--- config.mk ---
export PLATFORM = asap7
export DESIGN_NAME = neo_d0_sys_flat
export DESIGN_NICKNAME = d
export VERILOG_FILES = /design/src/rtl/neo_d0_sys_if.sv /design/src/rtl/neo_d0_sys.sv /design/src/flat_wrapper.sv
export SDC_FILE = /design/constraint.sdc
export NUM_CORES = 1
export LEC_CHECK = 0
export ABC_CLOCK_PERIOD_IN_PS = 255
export BUFFER_PORTS_ARGS = -buffer_cell BUFx2_ASAP7_75t_R
export CAP_MARGIN = 20
export CORE_AREA = 1 1 6.3 6.5
export CORNER = WC
export DETAILED_ROUTE_END_ITERATION = 6
export DIE_AREA = 0 0 7.3 7.5
export MAX_ROUTING_LAYER = M5
export PLACE_DENSITY = 0.69
export SYNTH_ARGS = -nofsm -noshare
export SYNTH_HDL_FRONTEND = slang
export SYNTH_SLANG_ARGS = --single-unit
export TNS_END_PERCENT = 50
--- constraint.sdc ---
# times in ps, capacitances in fF
create_clock -name CLK_24M -period 255 [get_ports CLK_24M]
set_clock_uncertainty 10 [all_clocks]
set_input_delay 38.25 -clock CLK_24M [delete_from_list [all_inputs] [get_ports CLK_24M]]
set_output_delay 38.25 -clock CLK_24M [all_outputs]
set_load 1 [all_outputs]
--- src/rtl/neo_d0_sys_if.sv ---
// ============================================================================
// neo_d0_sys_if : Z80 bus, 68k sound-command strobe and decoded outputs of NEO-D0
// Rev 1.0
// ============================================================================
`default_nettype none

interface neo_d0_sys_if;
    // Z80 / 68k side
    logic [4:0] SDA_H;
    logic [2:0] SDA_L;
    logic       nSDRD;
    logic       nSDWR;
    logic       nMREQ;
    logic       nIORQ;
    logic       nSDW;

    // Divided clocks
    logic       CLK_12M;
    logic       CLK_68KCLK;
    logic       CLK_68KCLKB;
    logic       CLK_6MB;
    logic       CLK_1MB;

    // NMI and decoded strobes
    logic       nZ80NMI;
    logic       nSDZ80R;
    logic       nSDZ80W;
    logic       nSDZ80CLR;
    logic       nSDROM;
    logic       nSDMRD;
    logic       nSDMWR;
    logic       SDRD0;
    logic       SDRD1;
    logic       n2610CS;
    logic       n2610RD;
    logic       n2610WR;
    logic       nZRAMCS;

    modport master (
        output SDA_H, SDA_L, nSDRD, nSDWR, nMREQ, nIORQ, nSDW,
        input  CLK_12M, CLK_68KCLK, CLK_68KCLKB, CLK_6MB, CLK_1MB,
        input  nZ80NMI, nSDZ80R, nSDZ80W, nSDZ80CLR, nSDROM, nSDMRD, nSDMWR,
        input  SDRD0, SDRD1, n2610CS, n2610RD, n2610WR, nZRAMCS
    );

    modport slave (
        input  SDA_H, SDA_L, nSDRD, nSDWR, nMREQ, nIORQ, nSDW,
        output CLK_12M, CLK_68KCLK, CLK_68KCLKB, CLK_6MB, CLK_1MB,
        output nZ80NMI, nSDZ80R, nSDZ80W, nSDZ80CLR, nSDROM, nSDMRD, nSDMWR,
        output SDRD0, SDRD1, n2610CS, n2610RD, n2610WR, nZRAMCS
    );
endinterface

`default_nettype wire

--- src/rtl/neo_d0_sys.sv ---
// ============================================================================
// neo_d0_sys : NEO-D0 clock divider, Z80 memory/IO decoder and NMI controller
// Rev 1.0
// ============================================================================
`default_nettype none

module neo_d0_sys (
    input  logic        CLK_24M,
    input  logic        nRESET,
    neo_d0_sys_if.slave bus
);

    localparam logic [2:0] c_port_latch = 3'd0;  // 00-03
    localparam logic [2:0] c_port_ym    = 3'd1;  // 04-07
    localparam logic [2:0] c_port_bank0 = 3'd2;  // 08-0B
    localparam logic [2:0] c_port_bank1 = 3'd3;  // 0C-0F
    localparam logic [2:0] c_port_nmids = 3'd6;  // 18-1B
    localparam logic [4:0] c_ram_page   = 5'b11111;

    // Bit positions in the synchronizer vector
    localparam int c_ev_sdw  = 0;
    localparam int c_ev_lrd  = 1;
    localparam int c_ev_nen  = 2;
    localparam int c_ev_ndis = 3;
    localparam int c_ev_n    = 4;

    // ------------------------------------------------------------------------
    // Clock divider
    // ------------------------------------------------------------------------
    logic [3:0] div_q;
    logic [3:0] div_d;

    assign div_d = div_q + 4'd1;

    always_ff @(posedge CLK_24M or negedge nRESET) begin
        if (!nRESET) begin
            div_q <= 4'd0;
        end else begin
            div_q <= div_d;
        end
    end

    assign bus.CLK_12M     = div_q[0];
    assign bus.CLK_68KCLK  = div_q[0];
    assign bus.CLK_68KCLKB = ~div_q[0];
    assign bus.CLK_6MB     = ~div_q[1];
    assign bus.CLK_1MB     = ~div_q[3];

    // ------------------------------------------------------------------------
    // Memory decode
    // ------------------------------------------------------------------------
    logic w_mem;
    logic w_ram_page;

    assign w_mem      = ~bus.nMREQ;
    assign w_ram_page = (bus.SDA_H == c_ram_page);

    assign bus.nSDMRD  = bus.nMREQ | bus.nSDRD;
    assign bus.nSDMWR  = bus.nMREQ | bus.nSDWR;
    assign bus.nZRAMCS = ~(w_mem & w_ram_page);
    assign bus.nSDROM  = ~(w_mem & ~w_ram_page);

    // ------------------------------------------------------------------------
    // IO decode
    // ------------------------------------------------------------------------
    logic w_rd;
    logic w_wr;
    logic w_sel_latch;
    logic w_sel_ym;
    logic w_sel_bank0;
    logic w_sel_bank1;
    logic w_sel_nmids;

    assign w_rd = ~bus.nSDRD;
    assign w_wr = ~bus.nSDWR;

    always_comb begin
        w_sel_latch = 1'b0;
        w_sel_ym    = 1'b0;
        w_sel_bank0 = 1'b0;
        w_sel_bank1 = 1'b0;
        w_sel_nmids = 1'b0;
        if (!bus.nIORQ) begin
            case (bus.SDA_L)
                c_port_latch: w_sel_latch = 1'b1;
                c_port_ym:    w_sel_ym    = 1'b1;
                c_port_bank0: w_sel_bank0 = 1'b1;
                c_port_bank1: w_sel_bank1 = 1'b1;
                c_port_nmids: w_sel_nmids = 1'b1;
                default:      ;
            endcase
        end
    end

    assign bus.nSDZ80R   = ~(w_sel_latch & w_rd);
    assign bus.nSDZ80CLR = ~(w_sel_latch & w_wr);
    assign bus.n2610CS   = ~w_sel_ym;
    assign bus.n2610RD   = ~(w_sel_ym & w_rd);
    assign bus.n2610WR   = ~(w_sel_ym & w_wr);
    assign bus.SDRD0     = w_sel_bank0 & w_rd;
    assign bus.SDRD1     = w_sel_bank1 & w_rd;
    assign bus.nSDZ80W   = ~(w_sel_bank1 & w_wr);

    // ------------------------------------------------------------------------
    // NMI logic: asynchronous strobes are synchronised, then the falling edge
    // of the active-high condition marks the end of the access.
    // ------------------------------------------------------------------------
    logic [c_ev_n-1:0] w_ev_raw;
    logic [c_ev_n-1:0] sync1_q;
    logic [c_ev_n-1:0] sync2_q;
    logic [c_ev_n-1:0] sync3_q;
    logic [c_ev_n-1:0] w_ev_end;

    assign w_ev_raw[c_ev_sdw]  = ~bus.nSDW;
    assign w_ev_raw[c_ev_lrd]  = w_sel_latch & w_rd;
    assign w_ev_raw[c_ev_nen]  = w_sel_bank0 & w_wr;
    assign w_ev_raw[c_ev_ndis] = w_sel_nmids & w_wr;

    always_ff @(posedge CLK_24M or negedge nRESET) begin
        if (!nRESET) begin
            sync1_q <= '0;
            sync2_q <= '0;
            sync3_q <= '0;
        end else begin
            sync1_q <= w_ev_raw;
            sync2_q <= sync1_q;
            sync3_q <= sync2_q;
        end
    end

    assign w_ev_end = sync3_q & ~sync2_q;

    logic nmi_en_q;
    logic nmi_en_d;
    logic pending_q;
    logic pending_d;
    logic nmi_n_q;

    always_comb begin
        nmi_en_d = nmi_en_q;
        if (w_ev_end[c_ev_nen]) begin
            nmi_en_d = 1'b1;
        end else if (sync2_q[c_ev_ndis]) begin
            nmi_en_d = 1'b0;
        end
    end

    // A new sound command must never be lost to a simultaneous latch read.
    always_comb begin
        pending_d = pending_q;
        if (w_ev_end[c_ev_sdw]) begin
            pending_d = 1'b1;
        end else if (w_ev_end[c_ev_lrd]) begin
            pending_d = 1'b0;
        end
    end

    always_ff @(posedge CLK_24M or negedge nRESET) begin
        if (!nRESET) begin
            nmi_en_q  <= 1'b0;
            pending_q <= 1'b0;
            nmi_n_q   <= 1'b1;
        end else begin
            nmi_en_q  <= nmi_en_d;
            pending_q <= pending_d;
            nmi_n_q   <= ~(nmi_en_q & pending_q);
        end
    end

    assign bus.nZ80NMI = nmi_n_q;

endmodule

`default_nettype wire

--- src/flat_wrapper.sv ---
// flat-port wrapper written by rule: the top's interface ports become plain ports
module neo_d0_sys_flat 
  (CLK_24M, nRESET, bus_SDA_H, bus_SDA_L, bus_nSDRD, bus_nSDWR, bus_nMREQ, bus_nIORQ, bus_nSDW, bus_CLK_12M, bus_CLK_68KCLK, bus_CLK_68KCLKB, bus_CLK_6MB, bus_CLK_1MB, bus_nZ80NMI, bus_nSDZ80R, bus_nSDZ80W, bus_nSDZ80CLR, bus_nSDROM, bus_nSDMRD, bus_nSDMWR, bus_SDRD0, bus_SDRD1, bus_n2610CS, bus_n2610RD, bus_n2610WR, bus_nZRAMCS);
  neo_d0_sys_if bus_i ();
  input  logic CLK_24M;
  input  logic nRESET;
  input wire logic [$bits(bus_i.SDA_H)-1:0] bus_SDA_H;
  input wire logic [$bits(bus_i.SDA_L)-1:0] bus_SDA_L;
  input wire logic [$bits(bus_i.nSDRD)-1:0] bus_nSDRD;
  input wire logic [$bits(bus_i.nSDWR)-1:0] bus_nSDWR;
  input wire logic [$bits(bus_i.nMREQ)-1:0] bus_nMREQ;
  input wire logic [$bits(bus_i.nIORQ)-1:0] bus_nIORQ;
  input wire logic [$bits(bus_i.nSDW)-1:0] bus_nSDW;
  output wire logic [$bits(bus_i.CLK_12M)-1:0] bus_CLK_12M;
  output wire logic [$bits(bus_i.CLK_68KCLK)-1:0] bus_CLK_68KCLK;
  output wire logic [$bits(bus_i.CLK_68KCLKB)-1:0] bus_CLK_68KCLKB;
  output wire logic [$bits(bus_i.CLK_6MB)-1:0] bus_CLK_6MB;
  output wire logic [$bits(bus_i.CLK_1MB)-1:0] bus_CLK_1MB;
  output wire logic [$bits(bus_i.nZ80NMI)-1:0] bus_nZ80NMI;
  output wire logic [$bits(bus_i.nSDZ80R)-1:0] bus_nSDZ80R;
  output wire logic [$bits(bus_i.nSDZ80W)-1:0] bus_nSDZ80W;
  output wire logic [$bits(bus_i.nSDZ80CLR)-1:0] bus_nSDZ80CLR;
  output wire logic [$bits(bus_i.nSDROM)-1:0] bus_nSDROM;
  output wire logic [$bits(bus_i.nSDMRD)-1:0] bus_nSDMRD;
  output wire logic [$bits(bus_i.nSDMWR)-1:0] bus_nSDMWR;
  output wire logic [$bits(bus_i.SDRD0)-1:0] bus_SDRD0;
  output wire logic [$bits(bus_i.SDRD1)-1:0] bus_SDRD1;
  output wire logic [$bits(bus_i.n2610CS)-1:0] bus_n2610CS;
  output wire logic [$bits(bus_i.n2610RD)-1:0] bus_n2610RD;
  output wire logic [$bits(bus_i.n2610WR)-1:0] bus_n2610WR;
  output wire logic [$bits(bus_i.nZRAMCS)-1:0] bus_nZRAMCS;
  assign bus_i.SDA_H = bus_SDA_H;
  assign bus_i.SDA_L = bus_SDA_L;
  assign bus_i.nSDRD = bus_nSDRD;
  assign bus_i.nSDWR = bus_nSDWR;
  assign bus_i.nMREQ = bus_nMREQ;
  assign bus_i.nIORQ = bus_nIORQ;
  assign bus_i.nSDW = bus_nSDW;
  assign bus_CLK_12M = bus_i.CLK_12M;
  assign bus_CLK_68KCLK = bus_i.CLK_68KCLK;
  assign bus_CLK_68KCLKB = bus_i.CLK_68KCLKB;
  assign bus_CLK_6MB = bus_i.CLK_6MB;
  assign bus_CLK_1MB = bus_i.CLK_1MB;
  assign bus_nZ80NMI = bus_i.nZ80NMI;
  assign bus_nSDZ80R = bus_i.nSDZ80R;
  assign bus_nSDZ80W = bus_i.nSDZ80W;
  assign bus_nSDZ80CLR = bus_i.nSDZ80CLR;
  assign bus_nSDROM = bus_i.nSDROM;
  assign bus_nSDMRD = bus_i.nSDMRD;
  assign bus_nSDMWR = bus_i.nSDMWR;
  assign bus_SDRD0 = bus_i.SDRD0;
  assign bus_SDRD1 = bus_i.SDRD1;
  assign bus_n2610CS = bus_i.n2610CS;
  assign bus_n2610RD = bus_i.n2610RD;
  assign bus_n2610WR = bus_i.n2610WR;
  assign bus_nZRAMCS = bus_i.nZRAMCS;
  neo_d0_sys u_core (.CLK_24M(CLK_24M), .nRESET(nRESET), .bus(bus_i));
endmodule
Yosys cells after proc, flatten, opt, wreduce, memory -nomap -nowiden:

Cells that the tools add are included.

* bits in registers: 18
* latch bits: 0
* bits in writable memories: 0
* bits in read-only memories: 0
* input port bits: 15
* logic and storage cells: 63
* memories: 0

* add/sub/neg operators: 1
* multiply operators: 0
* div/mod/pow operators: 0
* $lt $le $gt $ge: 0
* eq/ne operators: 5
* shift-type cells: 0
* mux-type cells: 14
* bitwise gates (word level): 33
* reduce and logical (&&, ||, !) cells: 3

Operators with widths (number)
* $not 1->1: 17
* $mux 1: 14
* $and 1x1->1: 12
* $eq 3x2->1 const B: 2
* $eq 5x5->1 const B: 1
* $add 4x1->4 const B: 1
* $reduce_bool 2->1: 2
* $and 3x3->3: 1
* $eq 3x1->1 const B: 1
* $eq 3x3->1 const B: 1
* $logic_not 3->1: 1
* $not 3->3: 1
* $or 1x1->1: 2

Longest topological paths before layout:

Gate-level depths: netlist of run 1.

* depth after elaboration: 5
* mapped depth: 3

Least setup slack after synthesis of run 1:

Ideal clock, no wire load.

* path type: flip-flop to flip-flop
* start point: register u_core.div_q[0]
* end point: register u_core.div_q[3]
* setup time: 34.3 ps
* arrival: 228.1 ps
* required time: 210.7 ps
* slack: -17.4 ps
* cell stages (with the launch flop): 3
* cells stage by stage: DFFASRHQNx1 > OR3x1 > XOR2x2

* word-level cells in the longest chain between the ends: 1

RTL lines
* start: declaration: RTL line neo_d0_sys.sv:30 `logic [3:0] div_q;`
* start signal: assignment: RTL line neo_d0_sys.sv:39 `div_q <= div_d;`
* $add 4x1->4: RTL line neo_d0_sys.sv:33 `assign div_d = div_q + 4'd1;`
* net u_core.div_d[3]: RTL line neo_d0_sys.sv:31 `logic [3:0] div_d;`

The timed path passes the listed nets, and every way through them passes these cells.
A chain may end at the register's enable or synchronous reset.

Worst setup path after layout of run 1:

* start point: register u_core.div_q[0]
* end point: output port bus_CLK_68KCLK

RTL lines
* end: declaration: RTL line flat_wrapper.sv:15 `output wire logic [$bits(bus_i.CLK_68KCLK)-1:0] bus_CLK_68KCLK;`

No word-level cell between the ends.

==> results by stage, run 1 <==
Placed design:
- The final weighted congestion in routability-driven placement is 0.599.
- Including well taps, the total number of placed cells is 163.
- Port buffering added 32 buffers.
- The final HPWL from detailed placement is 166 um.

Yosys:
- The synthesized netlist occupies a cell area of 10.6 um^2.
- For this run, the number of Yosys warnings is 1.
- By count the netlist is led by DFFASRHQNx1_ASAP7_75t_R, INVx1_ASAP7_75t_R, OR2x2_ASAP7_75t_R, OR3x1_ASAP7_75t_R, OR5x2_ASAP7_75t_R.
- The predominant post-synthesis flop cell is DFFASRHQNx1_ASAP7_75t_R.
- After synthesis, the cell types taking the most area are DFFASRHQNx1_ASAP7_75t_R, INVx1_ASAP7_75t_R, OR5x2_ASAP7_75t_R.
- The number of flip-flops and latches in the synthesized netlist is 18.
- The synthesized design devotes to its leading area cell type 64.3% of total area.
- The library cell occupying the most area in the post-synthesis netlist is DFFASRHQNx1_ASAP7_75t_R.
- Of all flip-flops after synthesis, the portion carrying an async set or reset was 100%.
- In the post-synthesis netlist, the cell with the most instances is DFFASRHQNx1_ASAP7_75t_R.
- The post-synthesis area per instance is 0.163 um^2.
- The area share of and/or/nand/nor cells after synthesis is 19.4%.
- The number of distinct standard cells referenced by the synthesized netlist is 20.
- The synthesized instance count is 65.
- Summing the areas of all compound-gate instances in the mapped netlist gives 4.40% of the synthesized area.
- After Yosys synthesis, XOR and XNOR cells account for 3.02% of the synthesized area.
- The main combinational cell family by area after synthesis is simple AND/OR/NAND/NOR gates.
- The adder-cell share of the synthesized area is 0%.
- For this run, the register share of the synthesized area comes to 64.3%.

Drt:
- For this run, the detailed router's first-pass iteration total came to 2.
- The via-per-instance ratio is 4.53.
- In the routed design, unresolved DRC markers number 0.
- The number of nets with antenna violations after detailed routing is 0.
- Wires add up to 209 um.
- After the first detailed-routing iteration, the DRC count stood at 17.
- Detailed routing inserted a total of 824 vias.
- Dividing the detail-routed wire length by the instance count gives 1.15 um.

Worst setup path:
- The biggest fanout along the worst timing path is 3.
- The reg-to-reg setup timing slack is -19 ps.
- The startpoint class of the critical path is a flip-flop.
- The launching point of the worst reg2reg path is u_core.div_q[1].
- Among the stages of the critical path, the cell type that occurs most often is BUFx3_ASAP7_75t_R.
- The slowest stage cell on the critical path is DFFASRHQNx1_ASAP7_75t_R.
- The critical path in this run is classified as reg2out.
- STA classifies the critical path endpoint as an output port.
- In this run the critical register-to-register path is captured at u_core.div_q[3].
- The worst endpoint required time is 207 ps.
- For the worst setup path, the data arrival time is 242 ps.
- The critical path starts at u_core.div_q[0].
- The worst register-to-register path has a depth of 3.
- The endpoint of the worst setup timing path is bus_CLK_68KCLK.
- Walking the worst path, the cells encountered are BUFx3, INVx2, BUFx3.
- The largest single stage delay on the critical path is 101 ps.

STA:
- The number of failing hold endpoints at the final stage was 0.
- The final critical path takes up 114% of the cycle.
- The minimum clock period after layout is 290 ps.
- Hold is met by 7.29 ps.
- The worst relative slew slack is 65.7%.
- The count of final max-slew check failures was 0.
- Setup repair after global routing could not meet its margin everywhere.
- Setup violations remaining at the end of the flow were counted as 10.
- Across all setup checks in the final design, the least slack found is -34.9 ps.
- The transition time at the pin with the least slew margin is 110 ps.
- The final total negative setup slack is -150 ps.
- The maximum achievable frequency is 3450 MHz.

CTS:
- The number of sinks handled by clock tree synthesis is 18.
- The cell at the root of the clock tree is BUFx2_ASAP7_75t_R.
- TritonCTS built the clock tree.
- The number of buffers on the longest clock path is 2.
- The number of clock buffers inserted by TritonCTS is 3.
- After clock tree synthesis, the clock-pin slew on the worst setup and hold paths is 47 ps.
- In this run the number of H-tree levels came out at 1.
- At the later pin of the worst-skew pair, clock insertion delay measures 66 ps.

Pwr:
- The internal portion of the total power is 0.0000780 W.
- Net switching is 27.6% of the power.
- The share of power burned in combinational logic is 18.4%.
- In this run the static leakage power is 186 nW.
- The maximum resistive drop on vdd is 3430 uV.
- The cell area power density is 6190 nW/um^2.
- The final total power is 0.000108 W.
- The switching power is 0.0000298 W.
- Sequential cells burn 45.5% of the power.
- The fraction of power consumed by the clock network is 36.1%.

Final layout:
- Of the cells placed in the final design, the portion with a size suffix greater than 1 is 53.5%.
- The number of antenna cells inserted is 0.
- The final-stage net count is 158.
- The post-route core utilization is 61.6%.
- The final instance count without filler cells is 182.
- The post-synthesis to final-layout area growth is 64.3%.

Global routing:
- The maximum number of pins on one net before global-route repair is 18.
- The first global-routing pass estimated 356 um of wire.
- The aggregate global-route resource usage is 6.89%.
- The leftover overflow at the end of global routing is 0.
- The via count of the first global-routing pass is 864.

Outcome:
- The flow ran to the end, but the final reports show violations.
- The final reports fail on setup timing.

Floorplan:
- The site row count is 20.
- The floorplan step defined a die boundary enclosing 54.8 um^2.
- In this run the standard cell core region covers 28.3 um^2.
- The initial core utilization is 37.5%.
- For this design the top-level I/O count stands at 33.
- The die is 7.30 um wide.
- The vertical die dimension is 7.50 um.

Flow run:
- Max-cap violations in this run came to 0.

Min path:
- The path class of the tightest hold or removal check is in2reg.
## power groups by stage
stage | clock [W] | sequential [W] | combinational, W
6_report | 0.0000390 | 0.0000491 | 0.0000199
5_1_grt | 0.0000424 | 0.0000493 | 0.0000211
4_1_cts | 0.0000396 | 0.0000492 | 0.0000194
3_5_place_dp | 0 | 0.0000506 | 0.0000175
3_3_place_gp | 0 | 0.0000505 | 0.0000173
2_1_floorplan | 0 | 0.0000503 | 0.00000739
## sequential cells by signal (all words and copies together) (netlist names)
register            cells
u_core.div_q            4
u_core.sync1_q          4
u_core.sync2_q          4
u_core.sync3_q          3
u_core.bus.nZ80NMI      1
u_core.nmi_en_q         1
u_core.pending_q        1
## critical path: cells and delay by family, from the launching register on
kind / cells / cell delay (ps)
buf+inv: 3 / 75
flops: 1 / 101
## through the flow
step,setup slack [ps],area [um^2]
finish,-34.9,17.4
detailed placement,-6.14,15.7
floorplan,-13.4,11.4
CTS,-38.0,17.2
global placement,-4.21,15.7
global route,-48.7,17.4
## cell type report
class,count,area [um^2]
Inverter,18,0.860
Clock buffer,4,0.394
Multi-Input combinational cell,27,2.84
Tie cell,18,0.787
Tap cell,40,1.17
Fill cell,150,10.8
Timing Repair Buffer,57,4.56
Sequential cell,18,6.82
## cells in the final DEF (no fill, tap or decap), drive strengths merged, types with 2 or more instances in the layout
master,count
TIEHI,18
XOR2,2
OR5,3
INV,18
OR2,4
BUF,61
OAI21,2
AND3,2
NAND2,2
DFFASRHQN,18
OR3,5
## kinds of logic after synthesis
kind of cell / Yosys count
AO/OA/AOI/OAI: 4
flip-flops: 18
other: 1
XOR/XNOR: 2
buffers and inverters: 19
AND/OR/NAND/NOR: 21
## worst min-delay path by stage
stage / startpoint / end / slack, ps / cells after the start
finish: bus_SDA_L[2] / u_core.sync1_q[3] / 7 / 3
global route: bus_SDA_L[2] / u_core.sync1_q[3] / 5 / 3
CTS: bus_nSDWR / u_core.sync1_q[2] / 0.08 / 3
detailed placement: bus_nSDW / u_core.sync1_q[0] / 40 / 2
global placement: bus_nSDW / u_core.sync1_q[0] / 40 / 2
floorplan: nRESET / u_core.bus.nZ80NMI / -15 / 0
## repair_timing
| action | 4_1_cts | 5_1_grt |
|---|---|---|
| gates cloned | 0 | 0 |
| hold buffers | 7 | 2 |
| hold endpoints to repair | 19 | 3 |
| endpoints found under the setup margin | 11 | 15 |
| gates resized for setup | 12 | 4 |
| setup buffers | 5 | 1 |
## layer usage
layer / vias up / GRT usage (%) / wire, um
M2: 426 / 9.77 / 71
M1: 338 / - / -
M7: - / - / 0
M5: 0 / 2.82 / 8
M6: 0 / - / 0
M4: 10 / 3.09 / 24
M3: 50 / 10.4 / 105
Note: power is estimated with default switching activity, not from simulation.
==> run 2, diff against run 1 <==
Settings changed: CORE_AREA 1 1 6.3 6.5 to 1 1 6.1 6.3, DIE_AREA 0 0 7.3 7.5 to 0 0 7.1 7.3, PLACE_DENSITY 0.69 to 0.73.
==> results by stage, run 2 (synthesis results as in run 1) <==
Min path:
- The worst hold path class is in2reg (unchanged).
- The endpoint of the worst hold path is u_core.sync1_q[2] (was u_core.sync1_q[3]).
- The instance count along the most critical hold path is 3 (unchanged).
- The hold path startpoint is bus_nSDWR (was bus_SDA_L[2]).

STA:
- The final setup violation count came to 6 (was 10).
- The minimum hold slack came to 3.54 ps (was 7.29 ps).
- The number of failing hold endpoints at the final stage is 0 (unchanged).
- The worst relative slew slack was 64.9% (was 65.7%).
- The count of final max-slew check failures is 0 (unchanged).
- Setup repair after global routing missed its margin: yes (unchanged).
- The slack of the critical path is -32.7 ps (was -34.9 ps).
- The maximum achievable frequency is 3480 MHz (was 3450 MHz).
- The minimum clock period after layout is 288 ps (was 290 ps).
- The transition time at the pin with the least slew margin is 112 ps (was 110 ps).
- The final total negative setup slack was -147 ps (was -150 ps).
- The final critical-path share of the clock period came to 113% (was 114%).

Drt:
- The average wire length per cell after detail routing is 1.22 um (was 1.15 um).
- The detailed-route via count was 824 (unchanged).
- The routed length on M4 is 28 um (was 24 um).
- The via-per-instance ratio is 4.60 (was 4.53).
- The M3 layer wire length in the routed design is 108 um (was 105 um).
- The number of nets with antenna violations after detailed routing is 0 (unchanged).
- The DRC violation count after routing came to 0 (unchanged).
- The total length of routed wires is 218 um (was 209 um).
- The wire length on M2 is 75 um (was 71 um).
- The first-pass iteration count of the detailed router is 2 (unchanged).
- The number of violations reported at the end of detailed-routing iteration 0 is 30 (was 17).

Global routing:
- The M2 layer usage reported by global route was 10.8% (was 9.77%).
- The aggregate global-route resource usage was 7.66% (was 6.89%).
- The M3 global-route usage is 12.0% (was 10.4%).
- The via count of the first global-routing pass is 870 (was 864).
- The M4 track demand over resource is 3.82% (was 3.09%).
- The leftover overflow at the end of global routing was 0 (unchanged).
- The peak-usage layer in the global routing report is M3 (unchanged).
- The wire length of the first global-routing pass is 376 um (was 356 um).
- The maximum number of pins on one net before global-route repair was 18 (unchanged).

Worst setup path:
- The startpoint class of the critical path is a flip-flop (unchanged).
- The arrival time of data at the critical path endpoint is 239 ps (was 242 ps).
- The launching point of the worst reg2reg path is u_core.div_q[1] (unchanged).
- The biggest fanout along the worst timing path was 3 (unchanged).
- The reg-to-reg endpoint is u_core.div_q[3] (unchanged).
- The number of cell instances on the worst register-to-register path was 3 (unchanged).
- The critical setup path kind is reg2out (unchanged).
- The reg-to-reg setup timing slack is -24 ps (was -19 ps).
- The critical path capture point type was an output port (unchanged).
- The worst endpoint required time is 207 ps (about the same).

Outcome:
- Violations in the final reports: setup timing (unchanged).
- Outcome: finished, violations left (unchanged).

Floorplan:
- The die footprint was 51.8 um^2 (was 54.8 um^2).
- The I/O pin total is 33 (unchanged).
- The vertical die dimension is 7.30 um (was 7.50 um).
- The site row count is 19 (was 20).
- The initial core utilization is 41.2% (was 37.5%).
- The floorplan die width came to 7.10 um (was 7.30 um).
- The placeable core area was 25.8 um^2 (was 28.3 um^2).

CTS:
- The number of clock buffers inserted by TritonCTS is 3 (unchanged).
- The number of sinks handled by clock tree synthesis is 18 (unchanged).
- The clock tree from TritonCTS is done (unchanged).
- The number of buffers on the longest clock path came to 2 (unchanged).
- The cell at the root of the clock tree was BUFx2_ASAP7_75t_R (unchanged).
- The clock transition at the registers of the reported paths is 45 ps (was 47 ps).
- The count of H-tree levels built during CTS is 1 (unchanged).
- The clock insertion delay at the later pin of the skew report is 64 ps (was 66 ps).

Final layout:
- The share of final-layout standard cells stronger than drive strength 1 came to 53.9% (was 53.5%).
- The post-route core utilization came to 68.1% (was 61.6%).
- The most common cell after layout, fill and taps aside is BUFx2_ASAP7_75t_R (unchanged).
- Largest registers in the final layout: u_core.div_q x4, u_core.sync1_q x4, u_core.sync2_q x4 (unchanged).
- The number of antenna cells inserted is 0 (unchanged).
- The fill cell instance count of the final layout is 134 (was 150).
- Leading cell types in the layout, fill and taps excluded: BUFx2_ASAP7_75t_R, DFFASRHQNx1_ASAP7_75t_R, TIEHIx1_ASAP7_75t_R (unchanged).
- The post-synthesis to final-layout area growth came to 65.3% (was 64.3%).
- The final-stage net count is 157 (was 158).

Pwr:
- The maximum resistive drop on vdd is 4750 uV (was 3430 uV).
- The internal power is 0.0000786 W (was 0.0000780 W).
- The net switching fraction of the power is 27.2% (was 27.6%).
- The switching power is 0.0000294 W (was 0.0000298 W).
- The share of power burned in combinational logic was 19.1% (was 18.4%).
- The cell area power density is 6160 nW/um^2 (was 6190 nW/um^2).
- The fraction of power consumed by the clock network is 35.5% (was 36.1%).
- The relative contribution of sequential cells to total power was 45.4% (was 45.5%).
- The static power due to leakage came to 192 nW (was 186 nW).

Placed design:
- The number of port buffers is 32 (unchanged).
- The final HPWL from detailed placement is 175 um (was 166 um).
- The worst slack after detailed placement is -7.34 ps (was -6.14 ps).
- The final weighted congestion in routability-driven placement was 0.597 (was 0.599).

Flow run:
- The max-capacitance violation count is 0 (unchanged).
-- run 2: cell count changes in the layout (fill, tap and decap cells not counted) --
cell / change
BUFx2_ASAP7_75t_R: -6
BUFx3_ASAP7_75t_R: +2
BUFx4f_ASAP7_75t_R: +1
BUFx6f_ASAP7_75t_R: +2
INVx1_ASAP7_75t_R: -1
INVx2_ASAP7_75t_R: +1
-- run 2: what timing repair did --
action / 4_1_cts / 5_1_grt
hold buffers: 6 / 2
resized for setup: 13 / 13
pin swaps: 0 / 3
endpoints found under the setup margin: 11 / 14
setup buffers: 5 / 0
cloned: 0 / 0
hold endpoints to repair: 19 / 2
-- run 2: through the flow --
step                area [um^2]  total power [W]  std cells
floorplan                  11.4        0.0000577         82
global placement           15.7        0.0000679        162
detailed placement         15.7        0.0000682        162
CTS                        17.1         0.000108        177
global route               17.5         0.000112        179
finish                     17.5         0.000108        179
-- run 2: cell type report --
| cell class | count | area [um^2] | area share [%] |
|---|---|---|---|
| Inverter | 18 | 0.875 | 4.99 |
| Clock buffer | 4 | 0.394 | 2.24 |
| Sequential cell | 18 | 6.82 | 38.9 |
| Tap cell | 38 | 1.11 | 6.32 |
| Tie cell | 18 | 0.787 | 4.49 |
| Multi-Input combinational cell | 27 | 2.84 | 16.2 |
| Timing Repair Buffer | 56 | 4.71 | 26.8 |
-- run 2: worst max-delay path by stage --
stage                         start                end  slack (ps)  cells past startpoint
finish              u_core.div_q[0]     bus_CLK_68KCLK         -33                      3
floorplan           u_core.div_q[0]    u_core.div_q[3]         -13                      2
detailed placement     bus_SDA_L[2]  u_core.sync1_q[1]          -7                      5
global route        u_core.div_q[0]     bus_CLK_68KCLK         -45                      3
global placement       bus_SDA_L[2]  u_core.sync1_q[1]          -4                      5
CTS                 u_core.div_q[0]     bus_CLK_68KCLK         -35                      3
-- run 2: critical path: stages, from the launching register on --
cell                     delay (ps)
DFFASRHQNx1_ASAP7_75t_R         100
BUFx3_ASAP7_75t_R                39
INVx2_ASAP7_75t_R                13
BUFx3_ASAP7_75t_R                24
-- run 2: power groups by stage --
stage | logic [W] | registers [W] | clock network, W
floorplan | 0.00000739 | 0.0000503 | 0
global placement | 0.0000174 | 0.0000505 | 0
detailed placement | 0.0000177 | 0.0000506 | 0
CTS | 0.0000191 | 0.0000492 | 0.0000393
global route | 0.0000219 | 0.0000493 | 0.0000413
finish | 0.0000207 | 0.0000491 | 0.0000383
-- run 2: metal layers --
layer / share of wire, % / up-vias
M7: 0 / -
M6: 0 / 0
M5: 2.8 / 0
M4: 13 / 7
M3: 50 / 45
M2: 34 / 436
M1: - / 336
==> run 3, diff against run 2 <==
Settings changed: BUFFER_PORTS_ARGS -buffer_cell BUFx2_ASAP7_75t_R to -buffer_cell BUFx3_ASAP7_75t_R.
==> results by stage, run 3 (synthesis results as in run 1) <==
Drt:
- The highest routing layer actually used is M5 (unchanged).
- The number of violations reported at the end of detailed-routing iteration 0 was 34 (was 30).
- The wire length on M2 is 70 um (was 75 um).
- The first-pass iteration count of the detailed router came to 2 (unchanged).
- The detailed-route via count came to 794 (was 824).
- The number of nets with antenna violations after detailed routing is 0 (unchanged).
- The via-per-instance ratio came to 4.62 (was 4.60).
- The DRC violation count after routing is 0 (unchanged).
- The average wire length per cell after detail routing is 1.23 um (was 1.22 um).
- The total length of routed wires is 211 um (was 218 um).
- The routed length on M4 is 27 um (was 28 um).
- The M3 layer wire length in the routed design is 106 um (was 108 um).

Placed design:
- The total cell area at the placement stage is 15.8 um^2 (was 15.7 um^2).
- The instance count after placement with tap cells included was 159 (was 162).
- The final weighted congestion in routability-driven placement is 0.583 (was 0.597).
- The number of port buffers is 32 (unchanged).
- The final HPWL from detailed placement is 162 um (was 175 um).

STA:
- The maximum achievable frequency was 3370 MHz (was 3480 MHz).
- The final critical-path share of the clock period was 116% (was 113%).
- The final setup violation count is 7 (was 6).
- The number of failing hold endpoints at the final stage is 0 (unchanged).
- Setup repair after global routing missed its margin: yes (unchanged).
- The transition time at the pin with the least slew margin was 117 ps (was 112 ps).
- The count of final max-slew check failures is 0 (unchanged).
- The final total negative setup slack is -156 ps (was -147 ps).
- The worst relative slew slack is 63.4% (was 64.9%).
- The minimum hold slack is 5.33 ps (was 3.54 ps).
- The slack of the critical path is -41.4 ps (was -32.7 ps).
- The minimum clock period after layout is 296 ps (was 288 ps).

Global routing:
- The leftover overflow at the end of global routing is 0 (unchanged).
- The via count of the first global-routing pass is 859 (was 870).
- The aggregate global-route resource usage is 7.45% (was 7.66%).
- The wire length of the first global-routing pass came to 364 um (was 376 um).
- The maximum number of pins on one net before global-route repair is 19 (was 18).

Final layout:
- The number of antenna cells inserted is 0 (unchanged).
- The most common cell after layout, fill and taps aside was BUFx3_ASAP7_75t_R (was BUFx2_ASAP7_75t_R).
- Leading cell types in the layout, fill and taps excluded: BUFx3_ASAP7_75t_R, DFFASRHQNx1_ASAP7_75t_R, TIEHIx1_ASAP7_75t_R (was BUFx2_ASAP7_75t_R, DFFASRHQNx1_ASAP7_75t_R, TIEHIx1_ASAP7_75t_R).
- Largest registers in the final layout: u_core.div_q x4, u_core.sync1_q x4, u_core.sync2_q x4 (unchanged).
- The post-synthesis to final-layout area growth was 61.5% (was 65.3%).
- The final-stage net count is 151 (was 157).
- The design area is 17.1 um^2 (was 17.5 um^2).
- The final instance count without filler cells is 172 (was 179).
- The share of final-layout standard cells stronger than drive strength 1 was 50.7% (was 53.9%).

Worst setup path:
- The arrival time of data at the critical path endpoint is 248 ps (was 239 ps).
- The biggest fanout along the worst timing path is 4 (was 3).
- The worst endpoint required time is 207 ps (about the same).
- The number of cell instances on the worst register-to-register path is 3 (unchanged).
- The critical setup path kind was reg2out (unchanged).
- The startpoint class of the critical path is a flip-flop (unchanged).
- The critical path capture point type is an output port (unchanged).

CTS:
- The number of clock buffers inserted by TritonCTS is 3 (unchanged).
- The clock transition at the registers of the reported paths was 43 ps (was 45 ps).
- The cell at the root of the clock tree is BUFx2_ASAP7_75t_R (unchanged).
- The clock tree from TritonCTS is done (unchanged).
- The number of buffers on the longest clock path is 2 (unchanged).
- The count of H-tree levels built during CTS is 1 (unchanged).
- The number of sinks handled by clock tree synthesis is 18 (unchanged).
- The clock insertion delay at the later pin of the skew report is 63 ps (was 64 ps).

Floorplan:
- The die footprint is 51.8 um^2 (unchanged).
- The vertical die dimension was 7.30 um (unchanged).
- The I/O pin total came to 33 (unchanged).
- The placeable core area is 25.8 um^2 (unchanged).
- The site row count is 19 (unchanged).
- The initial core utilization is 41.2% (unchanged).
- The floorplan die width came to 7.10 um (unchanged).

Pwr:
- The fraction of power consumed by the clock network is 27.8% (was 35.5%).
- The net switching fraction of the power came to 28.7% (was 27.2%).
- The internal power is 0.0000690 W (was 0.0000786 W).
- The cell area power density is 5660 nW/um^2 (was 6160 nW/um^2).
- The maximum resistive drop on vdd is 3390 uV (was 4750 uV).
- The static power due to leakage is 189 nW (was 192 nW).
- The share of power burned in combinational logic was 21.6% (was 19.1%).
- The switching power came to 0.0000279 W (was 0.0000294 W).
- The relative contribution of sequential cells to total power is 50.6% (was 45.4%).

Min path:
- The worst hold path class was in2reg (unchanged).
- The instance count along the most critical hold path came to 4 (was 3).

Outcome:
- Outcome: finished, violations left (unchanged).
- Violations in the final reports: setup timing (unchanged).

Flow run:
- The max-capacitance violation count is 0 (unchanged).
[run 3: worst max-delay path, stage by stage (launching register included)]
cell	delay (ps)
DFFASRHQNx1_ASAP7_75t_R	104
BUFx3_ASAP7_75t_R	43
INVx2_ASAP7_75t_R	14
BUFx3_ASAP7_75t_R	25
[run 3: timing repair]
item | CTS | global route
endpoints found under the hold margin | 22 | 1
setup endpoints to repair | 8 | 11
hold buffers | 6 | 1
pin swaps | 2 | 0
setup buffers | 2 | 1
gates resized for setup | 11 | 1
[run 3: through the flow]
step	setup slack (ps)	util [%]	power, W
2_1_floorplan	-13.4	-	0.0000577
3_3_place_gp	-4.67	61.3	0.0000689
3_5_place_dp	-8.29	61.3	0.0000690
4_1_cts	-41.3	65.9	0.0000974
5_1_grt	-50.7	66.6	0.000101
6_report	-41.4	66.6	0.0000971
[run 3: final timing paths]
check / start / endpoint / slack [ps]
setup reg to reg: u_core.div_q[0] / u_core.div_q[1] / -6
setup / recovery: u_core.div_q[0] / bus_CLK_12M / -41
hold reg to reg: u_core.sync1_q[1] / u_core.sync2_q[1] / 57
max in group asynchronous: nRESET / u_core.bus.nZ80NMI / 152
hold / removal: bus_nSDW / u_core.sync1_q[0] / 5
min in group asynchronous: nRESET / u_core.sync3_q[2] / 16
[run 3: layout make-up]
type	instances	area, um^2
tap	38	1.11
multi-input combinational	27	2.84
inverter	18	0.860
timing repair buffer	50	4.51
fill	135	8.62
sequential	18	6.82
clock buffer	3	0.219
tie	18	0.787
[run 3: routing by layer]
metal | up-vias | global-route usage (%)
M7 | - | -
M6 | 0 | -
M5 | 0 | 1.79
M4 | 5 | 3.66
M3 | 48 | 12.0
M2 | 418 | 10.5
M1 | 323 | -
[run 3: power by group through the flow]
stage,logic [W],clock network (W),registers (W)
6_report,0.0000210,0.0000270,0.0000491
5_1_grt,0.0000222,0.0000300,0.0000493
4_1_cts,0.0000206,0.0000276,0.0000492
3_5_place_dp,0.0000185,0,0.0000505
3_3_place_gp,0.0000184,0,0.0000505
2_1_floorplan,0.00000739,0,0.0000503
